$ cat config.mk
export PLATFORM = ihp-sg13g2
export DESIGN_NAME = dmem_arbiter
export DESIGN_NICKNAME = d
export VERILOG_FILES = /design/src/rtl/dmem_arbiter_pkg.sv /design/src/rtl/dmem_arb_select.sv /design/src/rtl/dmem_arbiter.sv
export SDC_FILE = /design/constraint.sdc
export NUM_CORES = 1
export LEC_CHECK = 0
export BUFFER_PORTS_ARGS = -buffer_cell sg13g2_buf_4
export CORE_UTILIZATION = 30
export DETAILED_ROUTE_END_ITERATION = 12
export GPL_ROUTABILITY_DRIVEN = 1
export PLACE_DENSITY_LB_ADDON = 0.25
export SETUP_SLACK_MARGIN = 0.5
export SLEW_MARGIN = 15
export SYNTH_ARGS = -nofsm -noshare
export SYNTH_HDL_FRONTEND = slang
export SYNTH_HIERARCHICAL = 1
export SYNTH_SLANG_ARGS = --single-unit
$ cat constraint.sdc
create_clock -name clk -period 1.8 [get_ports clk]
set_input_delay 0.36 -clock clk [delete_from_list [all_inputs] [get_ports clk]]
set_output_delay 0.36 -clock clk [all_outputs]
set_load 0.01 [all_outputs]
$ cat src/rtl/dmem_arbiter_pkg.sv
`default_nettype none
// ============================================================================
// Module   : dmem_arbiter_pkg
// Brief    : Shared types and port-index constants for the data-memory arbiter.
// Revision : 1.0 - initial release
// ============================================================================
package dmem_arbiter_pkg;

    typedef enum logic [1:0] {
        ST_IDLE = 2'd0,
        ST_OWN0 = 2'd1,
        ST_OWN1 = 2'd2
    } arb_state_e;

    localparam int unsigned PORT0     = 0;
    localparam int unsigned PORT1     = 1;
    localparam int unsigned NUM_PORTS = 2;

endpackage
`default_nettype wire

$ cat src/rtl/dmem_arb_select.sv
`default_nettype none
// ============================================================================
// Module   : dmem_arb_select
// Brief    : Combinational winner selection for the two-port data-memory arbiter.
// Revision : 1.0 - initial release
// ============================================================================
module dmem_arb_select
    import dmem_arbiter_pkg::*;
#(
    parameter int unsigned MAX_WAIT  = 4,
    parameter int unsigned MAX_BURST = 8,
    parameter int unsigned WAIT_W    = 3,
    parameter int unsigned BURST_W   = 4
) (
    input  arb_state_e           state_i,
    input  logic [NUM_PORTS-1:0] req_i,
    input  logic [WAIT_W-1:0]    wait_cnt_i,
    input  logic [BURST_W-1:0]   burst_cnt_i,
    output logic [NUM_PORTS-1:0] gnt_o,
    output logic                 hold_o
);

    logic w_cap;
    logic w_rel0;
    logic w_rel1;
    logic w_hold0;
    logic w_hold1;

    // A full burst budget only matters when the other port is waiting.
    assign w_cap   = (burst_cnt_i >= BURST_W'(MAX_BURST));
    assign w_rel0  = (state_i == ST_OWN0) && req_i[PORT0] && req_i[PORT1] && w_cap;
    assign w_rel1  = (state_i == ST_OWN1) && req_i[PORT1] && req_i[PORT0] && w_cap;
    assign w_hold0 = (state_i == ST_OWN0) && req_i[PORT0] && !w_rel0;
    assign w_hold1 = (state_i == ST_OWN1) && req_i[PORT1] && !w_rel1;
    assign hold_o  = w_hold0 | w_hold1;

    always_comb begin
        gnt_o = '0;
        if (w_hold0) begin
            gnt_o[PORT0] = 1'b1;
        end else if (w_hold1) begin
            gnt_o[PORT1] = 1'b1;
        end else if (w_rel0) begin
            gnt_o[PORT1] = 1'b1;
        end else if (w_rel1) begin
            gnt_o[PORT0] = 1'b1;
        end else if (req_i[PORT1] && (wait_cnt_i == WAIT_W'(MAX_WAIT))) begin
            gnt_o[PORT1] = 1'b1;
        end else if (req_i[PORT0]) begin
            gnt_o[PORT0] = 1'b1;
        end else if (req_i[PORT1]) begin
            gnt_o[PORT1] = 1'b1;
        end
    end

endmodule
`default_nettype wire

$ cat src/rtl/dmem_arbiter.sv
`default_nettype none
// ============================================================================
// Module   : dmem_arbiter
// Brief    : Shares a single-port synchronous data RAM between the core (port 0)
//            and a loader/debug master (port 1) with aging and burst lock.
// Revision : 1.0 - initial release
// ============================================================================
module dmem_arbiter
    import dmem_arbiter_pkg::*;
#(
    parameter int unsigned ADDR_W    = 32,
    parameter int unsigned DATA_W    = 32,
    parameter int unsigned MAX_WAIT  = 4,
    parameter int unsigned MAX_BURST = 8
) (
    input  logic              clk,
    input  logic              rst_n,
    input  logic              req_0_i,
    input  logic              we_0_i,
    input  logic              lock_0_i,
    input  logic [ADDR_W-1:0] addr_0_i,
    input  logic [DATA_W-1:0] wdata_0_i,
    input  logic              req_1_i,
    input  logic              we_1_i,
    input  logic              lock_1_i,
    input  logic [ADDR_W-1:0] addr_1_i,
    input  logic [DATA_W-1:0] wdata_1_i,
    output logic              gnt_0_o,
    output logic              gnt_1_o,
    output logic              rvalid_0_o,
    output logic              rvalid_1_o,
    output logic [DATA_W-1:0] rdata_0_o,
    output logic [DATA_W-1:0] rdata_1_o,
    output logic [ADDR_W-1:0] mem_addr_o,
    output logic [DATA_W-1:0] mem_wdata_o,
    output logic              mem_we_o,
    output logic              mem_re_o,
    input  logic [DATA_W-1:0] mem_rdata_i
);

    localparam int unsigned WAIT_W  = $clog2(MAX_WAIT + 1);
    localparam int unsigned BURST_W = $clog2(MAX_BURST + 1);

    arb_state_e             state_q;
    arb_state_e             state_d;
    logic [WAIT_W-1:0]      wait_cnt_q;
    logic [WAIT_W-1:0]      wait_cnt_d;
    logic [BURST_W-1:0]     burst_cnt_q;
    logic [BURST_W-1:0]     burst_cnt_d;
    logic [NUM_PORTS-1:0]   rvalid_q;
    logic [NUM_PORTS-1:0]   rvalid_d;

    logic [NUM_PORTS-1:0]   w_sel_gnt;
    logic [NUM_PORTS-1:0]   w_gnt;
    logic                   w_hold;

    dmem_arb_select #(
        .MAX_WAIT  (MAX_WAIT),
        .MAX_BURST (MAX_BURST),
        .WAIT_W    (WAIT_W),
        .BURST_W   (BURST_W)
    ) u_select (
        .state_i     (state_q),
        .req_i       ({req_1_i, req_0_i}),
        .wait_cnt_i  (wait_cnt_q),
        .burst_cnt_i (burst_cnt_q),
        .gnt_o       (w_sel_gnt),
        .hold_o      (w_hold)
    );

    // Grants are forced low while reset is asserted so the RAM sees no strobes.
    assign w_gnt   = w_sel_gnt & {NUM_PORTS{rst_n}};
    assign gnt_0_o = w_gnt[PORT0];
    assign gnt_1_o = w_gnt[PORT1];

    always_comb begin
        mem_addr_o  = '0;
        mem_wdata_o = '0;
        mem_we_o    = 1'b0;
        mem_re_o    = 1'b0;
        if (w_gnt[PORT0]) begin
            mem_addr_o  = addr_0_i;
            mem_wdata_o = wdata_0_i;
            mem_we_o    = we_0_i;
            mem_re_o    = !we_0_i;
        end else if (w_gnt[PORT1]) begin
            mem_addr_o  = addr_1_i;
            mem_wdata_o = wdata_1_i;
            mem_we_o    = we_1_i;
            mem_re_o    = !we_1_i;
        end
    end

    // Burst count grows only while the other port is waiting; a fresh lock restarts it.
    always_comb begin
        state_d     = ST_IDLE;
        burst_cnt_d = '0;
        if (w_gnt[PORT0] && lock_0_i) begin
            state_d     = ST_OWN0;
            burst_cnt_d = (w_hold ? burst_cnt_q : '0) + BURST_W'(req_1_i);
        end else if (w_gnt[PORT1] && lock_1_i) begin
            state_d     = ST_OWN1;
            burst_cnt_d = (w_hold ? burst_cnt_q : '0) + BURST_W'(req_0_i);
        end
    end

    always_comb begin
        wait_cnt_d = wait_cnt_q;
        if (!req_1_i || w_gnt[PORT1]) begin
            wait_cnt_d = '0;
        end else if (wait_cnt_q < WAIT_W'(MAX_WAIT)) begin
            wait_cnt_d = wait_cnt_q + WAIT_W'(1);
        end
    end

    assign rvalid_d = w_gnt & ~{we_1_i, we_0_i};

    always_ff @(posedge clk or negedge rst_n) begin
        if (!rst_n) begin
            state_q     <= ST_IDLE;
            wait_cnt_q  <= '0;
            burst_cnt_q <= '0;
            rvalid_q    <= '0;
        end else begin
            state_q     <= state_d;
            wait_cnt_q  <= wait_cnt_d;
            burst_cnt_q <= burst_cnt_d;
            rvalid_q    <= rvalid_d;
        end
    end

    assign rvalid_0_o = rvalid_q[PORT0];
    assign rvalid_1_o = rvalid_q[PORT1];
    assign rdata_0_o  = rvalid_q[PORT0] ? mem_rdata_i : '0;
    assign rdata_1_o  = rvalid_q[PORT1] ? mem_rdata_i : '0;

endmodule
`default_nettype wire
$ cat ihp-sg13g2_excerpts/config.mk
# From ihp-sg13g2/config.mk (excerpt)
# The design's config.mk overrides what is set with ?=.
export DONT_USE_CELLS += \
sg13g2_lgcp_1 \
sg13g2_sighold \
sg13g2_slgcp_1 \
sg13g2_dfrbp_2
export IO_PLACER_V ?= Metal2
export IO_PLACER_H ?= Metal3
export CORE_MARGIN ?= 17.5
export PLACE_DENSITY ?= 0.65
export MIN_ROUTING_LAYER    ?= Metal2
export MAX_ROUTING_LAYER    ?= Metal5
$ cat ihp-sg13g2_excerpts/tech.lef
# From ihp-sg13g2/lef/sg13g2_tech.lef (excerpt)
LAYER Metal1
  TYPE ROUTING ;
  DIRECTION HORIZONTAL ;
  PITCH 0.42 ;
  WIDTH 0.16 ;
END Metal1
LAYER Metal2
  TYPE ROUTING ;
  DIRECTION VERTICAL ;
  PITCH 0.48 ;
  WIDTH 0.20 ;
END Metal2
LAYER Metal3
  TYPE ROUTING ;
  DIRECTION HORIZONTAL ;
  PITCH 0.42 ;
  WIDTH 0.20 ;
END Metal3
LAYER Metal4
  TYPE ROUTING ;
  DIRECTION VERTICAL ;
  PITCH 0.48 ;
  WIDTH 0.20 ;
END Metal4
LAYER Metal5
  TYPE ROUTING ;
  DIRECTION HORIZONTAL ;
  PITCH 0.42 ;
  WIDTH 0.20 ;
END Metal5
# From ihp-sg13g2/lef/sg13g2_stdcell.lef (excerpt)
SITE CoreSite
  CLASS CORE ;
  SIZE 0.48 BY 3.78 ;
END CoreSite
$ cat ihp-sg13g2_excerpts/setRC.tcl
# From ihp-sg13g2/setRC.tcl (excerpt)
# Resistance in kohm and capacitance in pF, per um of wire. Final timing uses extracted values instead.
set_layer_rc -layer Metal2 -resistance 2.53519E-03 -capacitance 1.69121E-04
set_layer_rc -layer Metal3 -resistance 1.54329E-03 -capacitance 1.82832E-04
set_layer_rc -layer Metal4 -resistance 6.31424E-04 -capacitance 1.66454E-04
set_layer_rc -layer Metal5 -resistance 6.84051E-04 -capacitance 8.57431E-05
set_wire_rc -signal -resistance 2.07259E-03 -capacitance 1.73072E-04
set_wire_rc -clock -resistance 2.48603E-03 -capacitance 1.44812E-04
$ cat ihp-sg13g2_excerpts/cells.lib
/* An excerpt, not the whole library; the values are those that the flow read. Cells: for some kinds
   of gate, the type with the most total area after synthesis of the first run. Some cells of the
   worst setup path after layout of the first run are included. Some of that path's arcs have their
   delay table, in full. The other tables are samples, cut to their first index points. Other cells,
   attributes and tables are omitted. */
/* ihp-sg13g2/lib/sg13g2_stdcell_typ_1p20V_25C.lib */
library (sg13g2_stdcell_typ_1p20V_25C) {
  delay_model : table_lookup;
  capacitive_load_unit (1,pf);
  leakage_power_unit : "1pW";
  time_unit : "1ns";
  voltage_unit : "1V";
  input_threshold_pct_fall : 50;
  input_threshold_pct_rise : 50;
  nom_temperature : 25;
  nom_voltage : 1.2;
  output_threshold_pct_fall : 50;
  output_threshold_pct_rise : 50;
  slew_lower_threshold_pct_fall : 20;
  slew_lower_threshold_pct_rise : 20;
  slew_upper_threshold_pct_fall : 80;
  slew_upper_threshold_pct_rise : 80;
  operating_conditions (sg13g2_stdcell_typ_1p20V_25C) {
    process : 1;
    temperature : 25;
    voltage : 1.2;
  }
  power_lut_template (POWER_7x7ds1) {
    variable_1 : input_transition_time;
    variable_2 : total_output_net_capacitance;
  }
  lu_table_template (TIMING_DELAY_7x7ds1) {
    variable_1 : input_net_transition;
    variable_2 : total_output_net_capacitance;
  }
  cell (sg13g2_a21oi_2) {
    area : 14.5152;
    pin (Y) {
      direction : "output";
      function : "!((A1*A2)+B1)";
      timing () {
        related_pin : "A1";
        timing_sense : negative_unate;
        timing_type : combinational;
        cell_rise (TIMING_DELAY_7x7ds1) {
          index_1 ("0.0186, 0.0966, 0.174, 0.3294, 0.6408, 1.263, 2.5074");
          index_2 ("0.001, 0.0468, 0.078, 0.1296, 0.216, 0.36, 0.6");
          values ( \
            "0.0426892, 0.17852, 0.269002, 0.418546, 0.668609, 1.08553, 1.78121", \
            "0.0672979, 0.210893, 0.301835, 0.45173, 0.702437, 1.11971, 1.81559", \
            "0.0802396, 0.238021, 0.330107, 0.480263, 0.7311, 1.14825, 1.84389", \
            "0.0951889, 0.285704, 0.384, 0.537452, 0.789222, 1.20678, 1.90207", \
            "0.110399, 0.361723, 0.476112, 0.64425, 0.905577, 1.32634, 2.02224", \
            "0.124845, 0.46811, 0.612654, 0.813549, 1.10723, 1.55231, 2.25791", \
            "0.1438, 0.608124, 0.804323, 1.06648, 1.4228, 1.93615, 2.69882" \
          );
        }
      }
    }
    pin (A1) {
      direction : "input";
      capacitance : 0.00581304;
    }
    pin (A2) {
      direction : "input";
      capacitance : 0.00608028;
    }
    pin (B1) {
      direction : "input";
      capacitance : 0.00564011;
    }
  }
  cell (sg13g2_a22oi_1) {
    area : 10.8486;
    cell_leakage_power : 138.865;
    pin (Y) {
      direction : "output";
      function : "!((A1*A2)+(B1*B2))";
      internal_power () {
        related_pin : "B2";
        rise_power (POWER_7x7ds1) {
          index_1 ("0.0186, 0.0966, 0.174");
          index_2 ("0.001, 0.0234, 0.039");
          values ( \
            "0.00281697, 0.00308297, 0.00307013", \
            "0.0025287, 0.00283682, 0.00290259", \
            "0.00258575, 0.00281569, 0.0028064" \
          );
        }
      }
    }
    pin (A1) {
      direction : "input";
      capacitance : 0.00310361;
    }
    pin (A2) {
      direction : "input";
      capacitance : 0.00309569;
    }
    pin (B1) {
      direction : "input";
      capacitance : 0.00303787;
    }
    pin (B2) {
      direction : "input";
      capacitance : 0.00301539;
    }
  }
  cell (sg13g2_and2_1) {
    area : 9.072;
    cell_leakage_power : 137.61;
    pin (X) {
      direction : "output";
      function : "(A*B)";
    }
    pin (A) {
      direction : "input";
      capacitance : 0.00254256;
    }
    pin (B) {
      direction : "input";
      capacitance : 0.00253612;
    }
  }
  cell (sg13g2_and2_2) {
    area : 10.8864;
    pin (X) {
      direction : "output";
      function : "(A*B)";
      timing () {
        related_pin : "A";
        timing_sense : positive_unate;
        timing_type : combinational;
        cell_rise (TIMING_DELAY_7x7ds1) {
          index_1 ("0.0186, 0.0966, 0.174, 0.3294, 0.6408, 1.263, 2.5074");
          index_2 ("0.001, 0.0468, 0.078, 0.1296, 0.216, 0.36, 0.6");
          values ( \
            "0.0820807, 0.159907, 0.203916, 0.275894, 0.395791, 0.595289, 0.927413", \
            "0.118442, 0.19711, 0.241118, 0.313148, 0.432952, 0.632504, 0.964502", \
            "0.144467, 0.225039, 0.269157, 0.341088, 0.460988, 0.660486, 0.993144", \
            "0.182449, 0.26686, 0.310517, 0.38244, 0.502466, 0.701372, 1.03367", \
            "0.23521, 0.328383, 0.37218, 0.443671, 0.562209, 0.760825, 1.09278", \
            "0.306442, 0.415833, 0.461847, 0.532135, 0.650169, 0.848118, 1.17892", \
            "0.401213, 0.535841, 0.585831, 0.658504, 0.77806, 0.974555, 1.30447" \
          );
        }
      }
    }
    pin (A) {
      direction : "input";
      capacitance : 0.00253864;
    }
    pin (B) {
      direction : "input";
      capacitance : 0.00255322;
    }
  }
  cell (sg13g2_buf_2) {
    area : 9.072;
    pin (X) {
      direction : "output";
      function : "A";
      timing () {
        related_pin : "A";
        timing_sense : positive_unate;
        timing_type : combinational;
        cell_rise (TIMING_DELAY_7x7ds1) {
          index_1 ("0.0186, 0.0966, 0.174, 0.3294, 0.6408, 1.263, 2.5074");
          index_2 ("0.001, 0.0468, 0.078, 0.1296, 0.216, 0.36, 0.6");
          values ( \
            "0.0560683, 0.126202, 0.169967, 0.241918, 0.362315, 0.562233, 0.895548", \
            "0.0935084, 0.164723, 0.20844, 0.280341, 0.400506, 0.601202, 0.934418", \
            "0.117733, 0.190429, 0.234213, 0.306203, 0.42641, 0.626761, 0.960431", \
            "0.152792, 0.229717, 0.272788, 0.344359, 0.46425, 0.664215, 0.997503", \
            "0.200937, 0.287749, 0.330368, 0.401223, 0.520785, 0.719891, 1.05289", \
            "0.26609, 0.368462, 0.411913, 0.48229, 0.601108, 0.800279, 1.13212", \
            "0.354724, 0.48041, 0.528316, 0.600564, 0.719995, 0.917843, 1.24889" \
          );
        }
      }
    }
    pin (A) {
      direction : "input";
      capacitance : 0.00261926;
    }
  }
  cell (sg13g2_dfrbpq_1) {
    area : 48.9888;
    cell_leakage_power : 510.516;
    pin (Q) {
      direction : "output";
      function : "IQ";
    }
    pin (CLK) {
      direction : "input";
      capacitance : 0.00276968;
    }
    pin (D) {
      direction : "input";
      capacitance : 0.00141962;
    }
    pin (RESET_B) {
      direction : "input";
      capacitance : 0.00508666;
    }
    ff (IQ,IQN) {
      clear : "RESET_B'";
      clocked_on : "CLK";
      next_state : "D";
    }
  }
  cell (sg13g2_inv_1) {
    area : 5.4432;
    cell_leakage_power : 63.0032;
    pin (Y) {
      direction : "output";
      function : "!(A)";
    }
    pin (A) {
      direction : "input";
      capacitance : 0.00286745;
    }
  }
}
## Use of the excerpt's cells after synthesis of the first run

Cells by type:

| cell type | count | total area (um^2) |
|---|---|---|
| a22oi_1 | 67 | 726.9 |
| and2_1 | 68 | 616.9 |
| dfrbpq_1 | 11 | 538.9 |
| inv_1 | 70 | 381.0 |
| buf_2 | 2 | 18.1 |
| and2_2 | 1 | 10.9 |
| types not in the excerpt (23) | 84 | 909.0 |
| all cells | 303 | 3201.7 |

## Slew, load and delay along the final worst setup path of the first run

Loads are pin plus wire capacitance. Wire resistance can move a delay away from a plain table lookup.

| launch | value |
|---|---|
| path kind | input port to output port |
| input arrival | 0.3600 ns |

Arcs:

| cell type | timing arc | edge in and out | wire delay to the input (ns) | slew at the input (ns) | output load (pF) | cell delay (ns) | arrival at the output (ns) |
|---|---|---|---|---|---|---|---|
| buf_16 | A -> X | fall -> fall | 0.0003 | 0.0006 | 0.0136 | 0.0568 | 0.4171 |
| and2_2 | A -> X | fall -> fall | 0.0000 | 0.0180 | 0.0100 | 0.0819 | 0.4990 |
| buf_1 | A -> X | fall -> fall | 0.0000 | 0.0308 | 0.0042 | 0.0656 | 0.5646 |
| buf_1 | A -> X | fall -> fall | 0.0000 | 0.0232 | 0.0040 | 0.0621 | 0.6268 |
| nand3_1 | A -> Y | fall -> rise | 0.0000 | 0.0226 | 0.0056 | 0.0402 | 0.6670 |
| nand3_1 | A -> Y | rise -> fall | 0.0001 | 0.0443 | 0.0101 | 0.1091 | 0.7762 |
| a21oi_2 | A1 -> Y | fall -> rise | 0.0002 | 0.1057 | 0.0092 | 0.0947 | 0.8711 |
| and2_2 | A -> X | rise -> rise | 0.0001 | 0.0704 | 0.0197 | 0.1382 | 1.0094 |
| buf_2 | A -> X | rise -> rise | 0.0002 | 0.0569 | 0.0692 | 0.1756 | 1.1852 |
| buf_8 | A -> X | rise -> rise | 0.0019 | 0.1470 | 0.0385 | 0.1247 | 1.3118 |
| a22oi_1 | A2 -> Y | rise -> fall | 0.0006 | 0.0370 | 0.0097 | 0.0928 | 1.4052 |
| inv_1 | A -> Y | fall -> rise | 0.0002 | 0.0791 | 0.0165 | 0.0922 | 1.4975 |
| buf_8 | A -> X | rise -> rise | 0.0003 | 0.0833 | 0.0132 | 0.0920 | 1.5899 |

| end of the path | value |
|---|---|
| arrival | 1.5900 ns |
| data required time | 1.4400 ns |
| setup slack | -0.1500 ns |

==> impl_metrics.yaml, run 1 <==
status:
  outcome: "complete, but fails checks"
  violations_in_the_final_reports: "setup timing"
drt:
  vias_per_cell: 6.09
  overall_via_count_from_detail_route: 3969
  initialDrtViolationCount: 538
  antenna_violating_nets_post_route: 0
  wl_per_cell_um: 37.9
  drt-pass1-iter-count: 5
  detail_route.wirelength_um: 24700
  detail_route.drc_violations: 0
clocking:
  clk-insertion-delay-late_ps: 170
  path_clk_slew_ps: 40
  cts_hold_repair_buffers: 0
  cts_made_buffers: 3
  tritoncts: "done"
  ctsRootBufferMaster: "buf_4"
  cts_max_path_bufs: 2
  max_h_tree_level: 1
  clock-sinks: 11
die:
  dieArea_um2: 19100
  fp-row-count: 26
  boundaryPins: 302
  core_area_um2: 10100
  nWellTaps: 0
  die_width_um: 138
  initial_core_util_pct: 31.7
  die_height_um: 138
critical_path:
  timing.critical_path.from_type: "input port"
  highest_net_fanout_along_the_worst_path: 8
  cpMaxStageDelayCell: "buf_2"
  crit_chain: "buf_16 -> and2_2 -> buf_1 -> buf_1 -> nand3_1 -> nand3_1 -> a21oi_2 -> and2_2 -> buf_2 -> buf_8 -> a22oi_1 -> inv_1 -> buf_8"
  path_buf_inv: 7
  cpPeakStageDelay_ps: 180
  endpoint_kind: "primary output"
  critical_path_arrival_ps: 1590
  timing.setup.critical_path_class: "input port to primary output"
  cp_data_required_time_ps: 1440
  critical_path_s_top_delay_family: "buffers and inverters"
timing:
  maxSlewHeadroom_pct: 88.9
  setup_slack_ps: -150
  period_needed_ps: 1950
  grt_setup_unrepaired: "yes"
  holdWs_ps: 315
  max_slew.worst_pin.slew_ps: 278
  report.final.hold_viol_count: 0
  max_fanout_violation_count: 0
  worst_clock_skew_ps: 4.47
  final.period_utilization_pct: 108
  timing.fmax_mhz: 513
  final-setup-viol-count: 71
  drv_slew: 0
logic_synthesis:
  synth.top_cells.by_count: "70 x inv_1, 68 x and2_1, 67 x a22oi_1, 11 x dfrbpq_1, 11 x nand2_1"
  synth_xor_xnor_area_share_pct: 1.36
  synth_seq_cells: 11
  synth_cell_type_count: 29
  net_count_of_the_mapped_netlist: 471
  synthesis.area_um2: 3200
  synth_largest_type_area_fraction_pct: 22.7
  synthMostInstantiatedCell: "inv_1"
  synthCells: 303
  synth_simple_gate_area_share_pct: 32.4
  dominant_combinational_cell_family_by_area_after_synthesis: "simple AND/OR/NAND/NOR gates"
  post-synth-top-area-cell: "a22oi_1"
  synth-compound-area-share_pct: 27.3
  synth_area_per_cell_um2: 10.6
  synth.mux.area_fraction_pct: 0
  synth_area_leaders: "a22oi_1 23%, and2_1 19%, dfrbpq_1 17%"
  synth_sequential_area_ratio_pct: 16.8
  postSynth.topFlopCell: "dfrbpq_1"
  ys.warnings.count: 4
place:
  placedInstanceArea_um2: 7690
  port_buffers: 301
  dp_hpwl_um: 17800
  finalWeightedCongestion: 0.675
  place_worst_setup_slack_ps: -78.8
cells_and_area:
  num-nets-final: 821
  layout.core_utilization_pct: 90.2
  layout-area-overhead-vs-synth_pct: 184
  layout.cell_area.non_filler_um2: 9110
  drive_above_1_share_pct: 59.8
  insertedDiodeCount: 0
power_and_ir_drop:
  leakage_power_figure_uw: 0.223
  peakVddDrop_uv: 4590
  power_density_nw_per_um2: 138
flow_run:
  reported_max_cap_violation_count: 0
global_route:
  first_pass_grt_wire_length_um: 31400
  antenna_found_initial: 0
  maximum_number_of_pins_on_one_net_before_global_route_repair: 9
  grt_use_total_pct: 15.3
  grt_overflow: 0
  via_count_of_the_first_global_routing_pass: 3571
hold_path:
  min_path_type: "flip-flop to flip-flop"
[tightest hold or removal path, delay by kind of cell (launching register included)]
| family | cells | cell delay [ps] |
|---|---|---|
| simple gates | 1 | 40 |
| compound gates | 1 | 50 |
| flops | 1 | 200 |
[registers in the layout, summed over array words and instances, names as in the netlist]
signal / flops
rvalid_q: 2
burst_cnt_q: 4
wait_cnt_q: 3
state_q: 2
[power by group]
group / internal (µW) / switching [µW]
combinational: 502 / 289
clock: 62.9 / 52.0
sequential: 346 / 8.40
total: 910 / 350
[stage by stage]
step                      power [µW]  instances  setup TNS, ps
final                           1260        652          -6880
after CTS                       1160        644          -6.77
after global routing            1310        652         -11010
after floorplan                  531        303              0
after global placement           917        623              0
after detailed placement         934        623           -560
[final cells by class]
cell class	count	area, µm²
fillers	277	989
clock buffers	3	43.5
flip-flops and latches	11	552
repair buffers	368	6070
clock inverters	1	5.44
inverters	72	450
multi-input cells	197	1990
[layer usage]
| metal | global-route usage, % | routed length (µm) |
|---|---|---|
| Metal2 | 43.5 | 12400 |
| Metal3 | 20.3 | 9390 |
| Metal5 | 0 | 0 |
| Metal4 | 0.291 | 2980 |
[worst paths after layout]
kind	from	endpoint	slack (ps)	depth (start not counted)
worst max-delay path	req_1_i	mem_wdata_o[7]	-150	13
worst min-delay path	wait_cnt_q[2]	wait_cnt_q[2]	320	2
worst max register to register	wait_cnt_q[2]	burst_cnt_q[3]	-110	16
worst min register to register	wait_cnt_q[2]	wait_cnt_q[2]	320	2
max in group asynchronous	rst_n	wait_cnt_q[2]	960	3
min in group asynchronous	rst_n	rvalid_q[0]	580	2
[kinds of logic after synthesis]
group | count (synthesis)
AO/OA/AOI/OAI | 80
XOR/XNOR | 3
buffers and inverters | 95
flip-flops | 11
AND/OR/NAND/NOR | 114
[what timing repair did]
action | 4_1_cts | 5_1_grt
resized for setup | 95 | 60
pin swaps | 37 | 41
setup buffers | 17 | 8
setup endpoints to repair | 101 | 107
[layout by cell type, fill, tap and decap left out, drive strengths merged, types with 3 or more instances in the layout]
| cell type | count |
|---|---|
| a21oi | 4 |
| a221oi | 4 |
| a22oi | 67 |
| and2 | 69 |
| buf | 371 |
| dfrbpq | 11 |
| inv | 73 |
| nand2 | 12 |
| nand2b | 3 |
| nand3 | 7 |
| nand4 | 3 |
| nor2 | 5 |
| nor2b | 5 |
| o21ai | 3 |
| or2 | 3 |
| xnor2 | 3 |
Note: power is estimated with default switching activity, not from simulation.
==> run 2: changes to the inputs <==
- CORE_ASPECT_RATIO: unset -> 0.7
- CORE_UTILIZATION: 30 -> 33
==> run 2 against run 1 <==
  * Critical path type is now flip-flop to primary output
  * The flow still finishes with violations (setup timing)
  * Power barely moved
  * Non-clock buffer count fell by 3
  * Cell count fell by 0.46%
  * Fmax fell by 4.2%
  * Global-route usage rose by 0.48 points
  * Register-to-register slack improved by 300 ps
  * Worst setup slack got worse by 84 ps
  * Core utilization rose by 6.5 points
  * Count of clock-buffer cells in the layout did not move
  * Sequential share of layout area rose by 0.058 points
  * Sequential cell count did not move
  * Cell area fell by 1.3%
==> impl_metrics.yaml, run 2 (synthesis results as in run 1) <==
global_route:
  globalRoutemetal4Util_pct: 1.11
  grt.metal2_usage_pct: 40.3
  maximum_number_of_pins_on_one_net_before_global_route_repair: 9
  grt-busiest-layer: "Metal2"
  gr-usage-metal3_pct: 23.9
  antenna_found_initial: 0
  grt_use_total_pct: 15.7
  via_count_of_the_first_global_routing_pass: 3375
  first_pass_grt_wire_length_um: 30200
  grt_overflow: 0
cells_and_area:
  layout.cell_area.non_filler_um2: 8990
  commonest_non_fill_non_tap_cell_in_the_layout: "buf_4"
  layout.core_utilization_pct: 96.7
  insertedDiodeCount: 0
  top_flop_regs: "burst_cnt_q: 4 flops, wait_cnt_q: 3 flops"
  max_flop_register: "burst_cnt_q"
  most_used_cells_in_the_layout_excluding_fill_and_tap_cells: "267 x buf_4, 67 x a22oi_1, 66 x and2_1"
  layout-area-overhead-vs-synth_pct: 181
  num-nets-final: 818
  drive_above_1_share_pct: 58.2
  flip_flop_count_of_the_largest_register_after_layout: 4
place:
  finalWeightedCongestion: 0.684
  port_buffers: 301
  placedInstanceArea_um2: 7700
  dp_hpwl_um: 18600
power_and_ir_drop:
  leakage_power_figure_uw: 0.199
  peakVddDrop_uv: 3480
  p_int_uw: 896
  sw_frac_of_total_pct: 29.0
  power.share.combinational_pct: 62.2
  power_density_nw_per_um2: 140
  power.switching_uw: 366
  pwr-share-seq_pct: 28.0
  power_frac_clock_pct: 9.8
critical_path:
  timing.setup.critical_path_class: "flip-flop to primary output"
  cpMaxStageDelayCell: "nor4_2"
  cp_data_required_time_ps: 1440
  timing.critical_path.to: "mem_wdata_o[9]"
  crit_chain: "inv_2 -> nand2_1 -> a221oi_1 -> nor4_2 -> nand2_2 -> nor2_2 -> buf_8 -> buf_16 -> a22oi_1 -> inv_1 -> buf_4"
  timing.critical_path.from_type: "flip-flop"
  critical_path_cell_count: 11
  cpPeakStageDelay_ps: 230
  register_to_register_path_setup_slack_ps: 190
  critical_path_arrival_ps: 1670
  startpoint_of_the_worst_register_to_register_path: "state_q[0]"
  highest_net_fanout_along_the_worst_path: 8
  critical_path.reg2reg.endpoint: "burst_cnt_q[2]"
  critical_path.startpoint: "state_q[0]"
  path_buf_inv: 5
  critical_path_s_top_delay_family: "simple AND/OR/NAND/NOR gates"
  endpoint_kind: "primary output"
  ff2ff_path_depth: 13
timing:
  final.period_utilization_pct: 113
  holdWs_ps: 322
  drv_slew: 0
  grt_setup_unrepaired: "yes"
  timing.fmax_mhz: 492
  max_fanout_violation_count: 0
  worst_clock_skew_ps: 5.51
  maxSlewHeadroom_pct: 87.1
  period_needed_ps: 2030
  max_slew.worst_pin.slew_ps: 324
  final-setup-viol-count: 66
  setup_slack_ps: -235
  report.final.hold_viol_count: 0
drt:
  antenna_violating_nets_post_route: 0
  detail_route.drc_violations: 0
  vias_per_cell: 6.49
  wl_per_cell_um: 41.0
  initialDrtViolationCount: 447
  detail_route.wirelength_um: 26600
  drt-pass1-iter-count: 4
  overall_via_count_from_detail_route: 4213
die:
  boundaryPins: 302
  nWellTaps: 0
  initial_core_util_pct: 34.5
  die_width_um: 153
  fp-row-count: 21
  core_area_um2: 9300
  die_height_um: 117
  dieArea_um2: 17900
clocking:
  cts_hold_repair_buffers: 0
  clock-sinks: 11
  cts_max_path_bufs: 2
  tritoncts: "done"
  max_h_tree_level: 1
  ctsRootBufferMaster: "buf_4"
  path_clk_slew_ps: 50
  cts_made_buffers: 3
  clk-insertion-delay-late_ps: 180
hold_path:
  min_path_type: "flip-flop to flip-flop"
flow_run:
  reported_max_cap_violation_count: 0
status:
  violations_in_the_final_reports: "setup timing"
  outcome: "complete, but fails checks"
==> run 2: cell types whose count changed in the layout (fill, tap and decap cells not counted), sizes merged <==
cell and change:
buf -3
==> run 2: metrics by stage <==
stage	cells	worst slack, ps	TNS [ps]	power, µW
2_1_floorplan	303	219	0	531
3_3_place_gp	620	21.5	0	921
3_5_place_dp	622	-157	-2450	938
4_1_cts	635	0.739	0	1140
5_1_grt	649	-326	-12070	1300
6_report	649	-235	-7280	1260
==> run 2: repair_timing <==
action / 4_1_cts / 5_1_grt
setup buffers: 9 / 14
pin swaps: 45 / 35
resized for setup: 73 / 57
endpoints found under the setup margin: 95 / 100
==> run 2: power by group through the flow <==
stage	Clock [µW]	Sequential [µW]	Combinational (µW)
4_1_cts	122	352	661
3_3_place_gp	0	355	566
6_report	124	353	784
5_1_grt	135	354	811
3_5_place_dp	0	355	583
2_1_floorplan	0	353	179
==> run 2: tightest hold or removal path, cell delays in order (launching register included) <==
cell and delay, ps:
dfrbpq_2 200, a21oi_1 60, nor2_1 30
==> run 2: area by class of cell <==
cell class	instances	area [µm²]
inverters	72	426
multi-input cells	197	1990
repair buffers	365	5970
flip-flops and latches	11	550
clock buffers	3	43.5
fillers	112	307
clock inverters	1	5.44
==> run 2: worst min path at each step <==
stage | startpoint | to | slack [ps] | cells past startpoint
2_1_floorplan | wait_cnt_q[2] | wait_cnt_q[2] | 280 | 2
4_1_cts | wait_cnt_q[2] | wait_cnt_q[2] | 310 | 2
6_report | wait_cnt_q[2] | wait_cnt_q[2] | 320 | 2
3_5_place_dp | wait_cnt_q[2] | wait_cnt_q[2] | 310 | 2
3_3_place_gp | wait_cnt_q[2] | wait_cnt_q[2] | 300 | 2
5_1_grt | we_1_i | rvalid_q[1] | 330 | 2
==> run 2: per-layer routing <==
layer | part of all wire, % | wire [µm] | up-vias
Metal2 | 45 | 11900 | 2014
Metal4 | 14 | 3830 | 9
Metal5 | 0.098 | 26 | -
Metal1 | - | - | 1711
Metal3 | 41 | 10900 | 479
==> run 3: changes to the inputs <==
- BUFFER_PORTS_ARGS: -buffer_cell sg13g2_buf_4 -> unset
- CORE_ASPECT_RATIO: 0.7 -> unset
- CORE_UTILIZATION: 33 -> 59
- DONT_BUFFER_PORTS: unset -> 1
==> run 3 against run 2 <==
  * The run now ends clean
  * Cell area is 57% lower
  * Die area fell by 34%
  * Combinational power is 66% lower
  * Critical path type unchanged
  * Largest cell class is now multi-input combinational cells
  * Largest power group is now registers
==> impl_metrics.yaml, run 3 (synthesis results as in run 1) <==
status:
  outcome: "complete, no violations"
timing:
  report.final.hold_viol_count: 0
  grt_setup_unrepaired: "yes"
  max_slew.worst_pin.slew_ps: 267
  final-setup-viol-count: 0
  timing.fmax_mhz: 582
  max_fanout_violation_count: 0
  period_needed_ps: 1720
  post_route_setup_tns_ps: 0
  worst_clock_skew_ps: 4.45
  drv_slew: 0
  maxSlewHeadroom_pct: 89.3
  final.period_utilization_pct: 95.5
cells_and_area:
  insertedDiodeCount: 0
  layout-area-overhead-vs-synth_pct: 20.0
  commonest_non_fill_non_tap_cell_in_the_layout: "a22oi_1"
  layout.core_utilization_pct: 73.4
  drive_above_1_share_pct: 32.5
  flip_flop_count_of_the_largest_register_after_layout: 4
  layout.cell_area.non_filler_um2: 3850
  max_flop_register: "burst_cnt_q"
  most_used_cells_in_the_layout_excluding_fill_and_tap_cells: "67 x a22oi_1, 65 x and2_1, 57 x inv_2"
  num-nets-final: 507
  top_flop_regs: "burst_cnt_q: 4 flops, wait_cnt_q: 3 flops"
place:
  dp_hpwl_um: 12100
  port_buffers: 0
  finalWeightedCongestion: 0.777
  placedInstanceArea_um2: 3190
die:
  fp-row-count: 19
  initial_core_util_pct: 61.1
  nWellTaps: 0
  die_height_um: 109
  core_area_um2: 5240
  die_width_um: 109
  dieArea_um2: 11800
  boundaryPins: 302
clocking:
  tritoncts: "done"
  clk-insertion-delay-late_ps: 170
  clock-sinks: 11
  ctsRootBufferMaster: "buf_4"
  cts_max_path_bufs: 2
  path_clk_slew_ps: 40
  max_h_tree_level: 1
  cts_made_buffers: 3
  cts_hold_repair_buffers: 0
critical_path:
  timing.setup.critical_path_class: "flip-flop to primary output"
  critical_path_s_top_delay_family: "buffers and inverters"
  cpPeakStageDelay_ps: 190
  crit_chain: "and2_2 -> buf_1 -> nand3_1 -> nand3_1 -> a21oi_2 -> and2_2 -> buf_2 -> buf_8 -> buf_1 -> a22oi_1 -> inv_2"
  register_to_register_path_setup_slack_ps: 440
  critical_path.reg2reg.endpoint: "burst_cnt_q[3]"
  timing.critical_path.from_type: "flip-flop"
  startpoint_of_the_worst_register_to_register_path: "wait_cnt_q[2]"
  endpoint_kind: "primary output"
  ff2ff_path_depth: 10
  cpMaxStageDelayCell: "dfrbpq_2"
  highest_net_fanout_along_the_worst_path: 5
  cp_data_required_time_ps: 1440
  critical_path_arrival_ps: 1360
  path_buf_inv: 5
hold_path:
  hold-path-endpoint: "rvalid_q[1]"
  min_from: "we_1_i"
  min_path_type: "input port to flip-flop"
  timing.hold.worst_path_depth: 1
global_route:
  grt_use_total_pct: 15.0
  grt_overflow: 0
  maximum_number_of_pins_on_one_net_before_global_route_repair: 16
  antenna_found_initial: 0
  first_pass_grt_wire_length_um: 19200
  via_count_of_the_first_global_routing_pass: 2235
drt:
  initialDrtViolationCount: 187
  vias_per_cell: 7.27
  detail_route.drc_violations: 0
  overall_via_count_from_detail_route: 2457
  wl_per_cell_um: 41.2
  antenna_violating_nets_post_route: 0
  drt-pass1-iter-count: 4
  detail_route.wirelength_um: 13900
power_and_ir_drop:
  power.share.combinational_pct: 36.3
  power_density_nw_per_um2: 193
  sw_frac_of_total_pct: 29.6
  power.switching_uw: 219
  peakVddDrop_uv: 1430
  p_int_uw: 521
  pwr-share-seq_pct: 47.7
  leakage_power_figure_uw: 0.123
  power_frac_clock_pct: 15.9
flow_run:
  reported_max_cap_violation_count: 0
-- run 3: how the worst max path moves through the flow --
stage | from | end | slack [ps] | cells past startpoint
final | wait_cnt_q[2] | mem_wdata_o[15] | 80 | 11
after global routing | wait_cnt_q[2] | mem_wdata_o[22] | -30 | 11
after CTS | wait_cnt_q[2] | mem_addr_o[16] | 110 | 9
after detailed placement | req_1_i | mem_addr_o[16] | 50 | 9
after global placement | req_1_i | mem_wdata_o[28] | 110 | 9
after floorplan | req_1_i | mem_addr_o[10] | 220 | 9
-- run 3: power by group through the flow --
| stage | Sequential [µW] | Clock, µW | Combinational, µW |
|---|---|---|---|
| after floorplan | 353 | 0 | 179 |
| after detailed placement | 356 | 0 | 202 |
| after CTS | 354 | 119 | 247 |
| after global routing | 354 | 132 | 288 |
| after global placement | 355 | 0 | 200 |
| final | 354 | 118 | 269 |
-- run 3: area by class of cell --
| type | count | area [µm²] |
|---|---|---|
| flip-flops and latches | 11 | 550 |
| multi-input cells | 197 | 1990 |
| clock buffers | 3 | 43.5 |
| fillers | 244 | 1390 |
| repair buffers | 54 | 748 |
| clock inverters | 1 | 5.44 |
| inverters | 72 | 506 |
-- run 3: metal layers --
layer / up-vias / GRT usage (%) / routed length, µm
Metal1: 1074 / - / -
Metal2: 1221 / 35.9 / 6370
Metal3: 162 / 24.7 / 6680
Metal4: 0 / 0.728 / 886
Metal5: - / 0 / 0
-- run 3: worst reg2reg max path: stages, from the launching register on --
cell and delay, ps:
dfrbpq_2 200, and2_2 110, a221oi_1 100, nor4_2 190
nand2_2 80, buf_1 80, buf_2 90, inv_4 40
and3_2 150, a221oi_1 90, o21ai_1 110
-- run 3: repair_timing --
| action | 4_1_cts | 5_1_grt |
|---|---|---|
| gates cloned | 0 | 0 |
| resized for setup | 87 | 29 |
| setup buffers | 14 | 3 |
| pin swaps | 60 | 17 |
| endpoints found under the setup margin | 72 | 87 |
-- run 3: stage by stage --
stage	total power, µW	setup slack (ps)	hold slack [ps]	cells
floorplan	531	219	278	303
global placement	555	107	296	317
detailed placement	558	51.3	307	317
CTS	720	106	242	335
global route	774	-28.6	238	338
finish	741	80.4	245	338
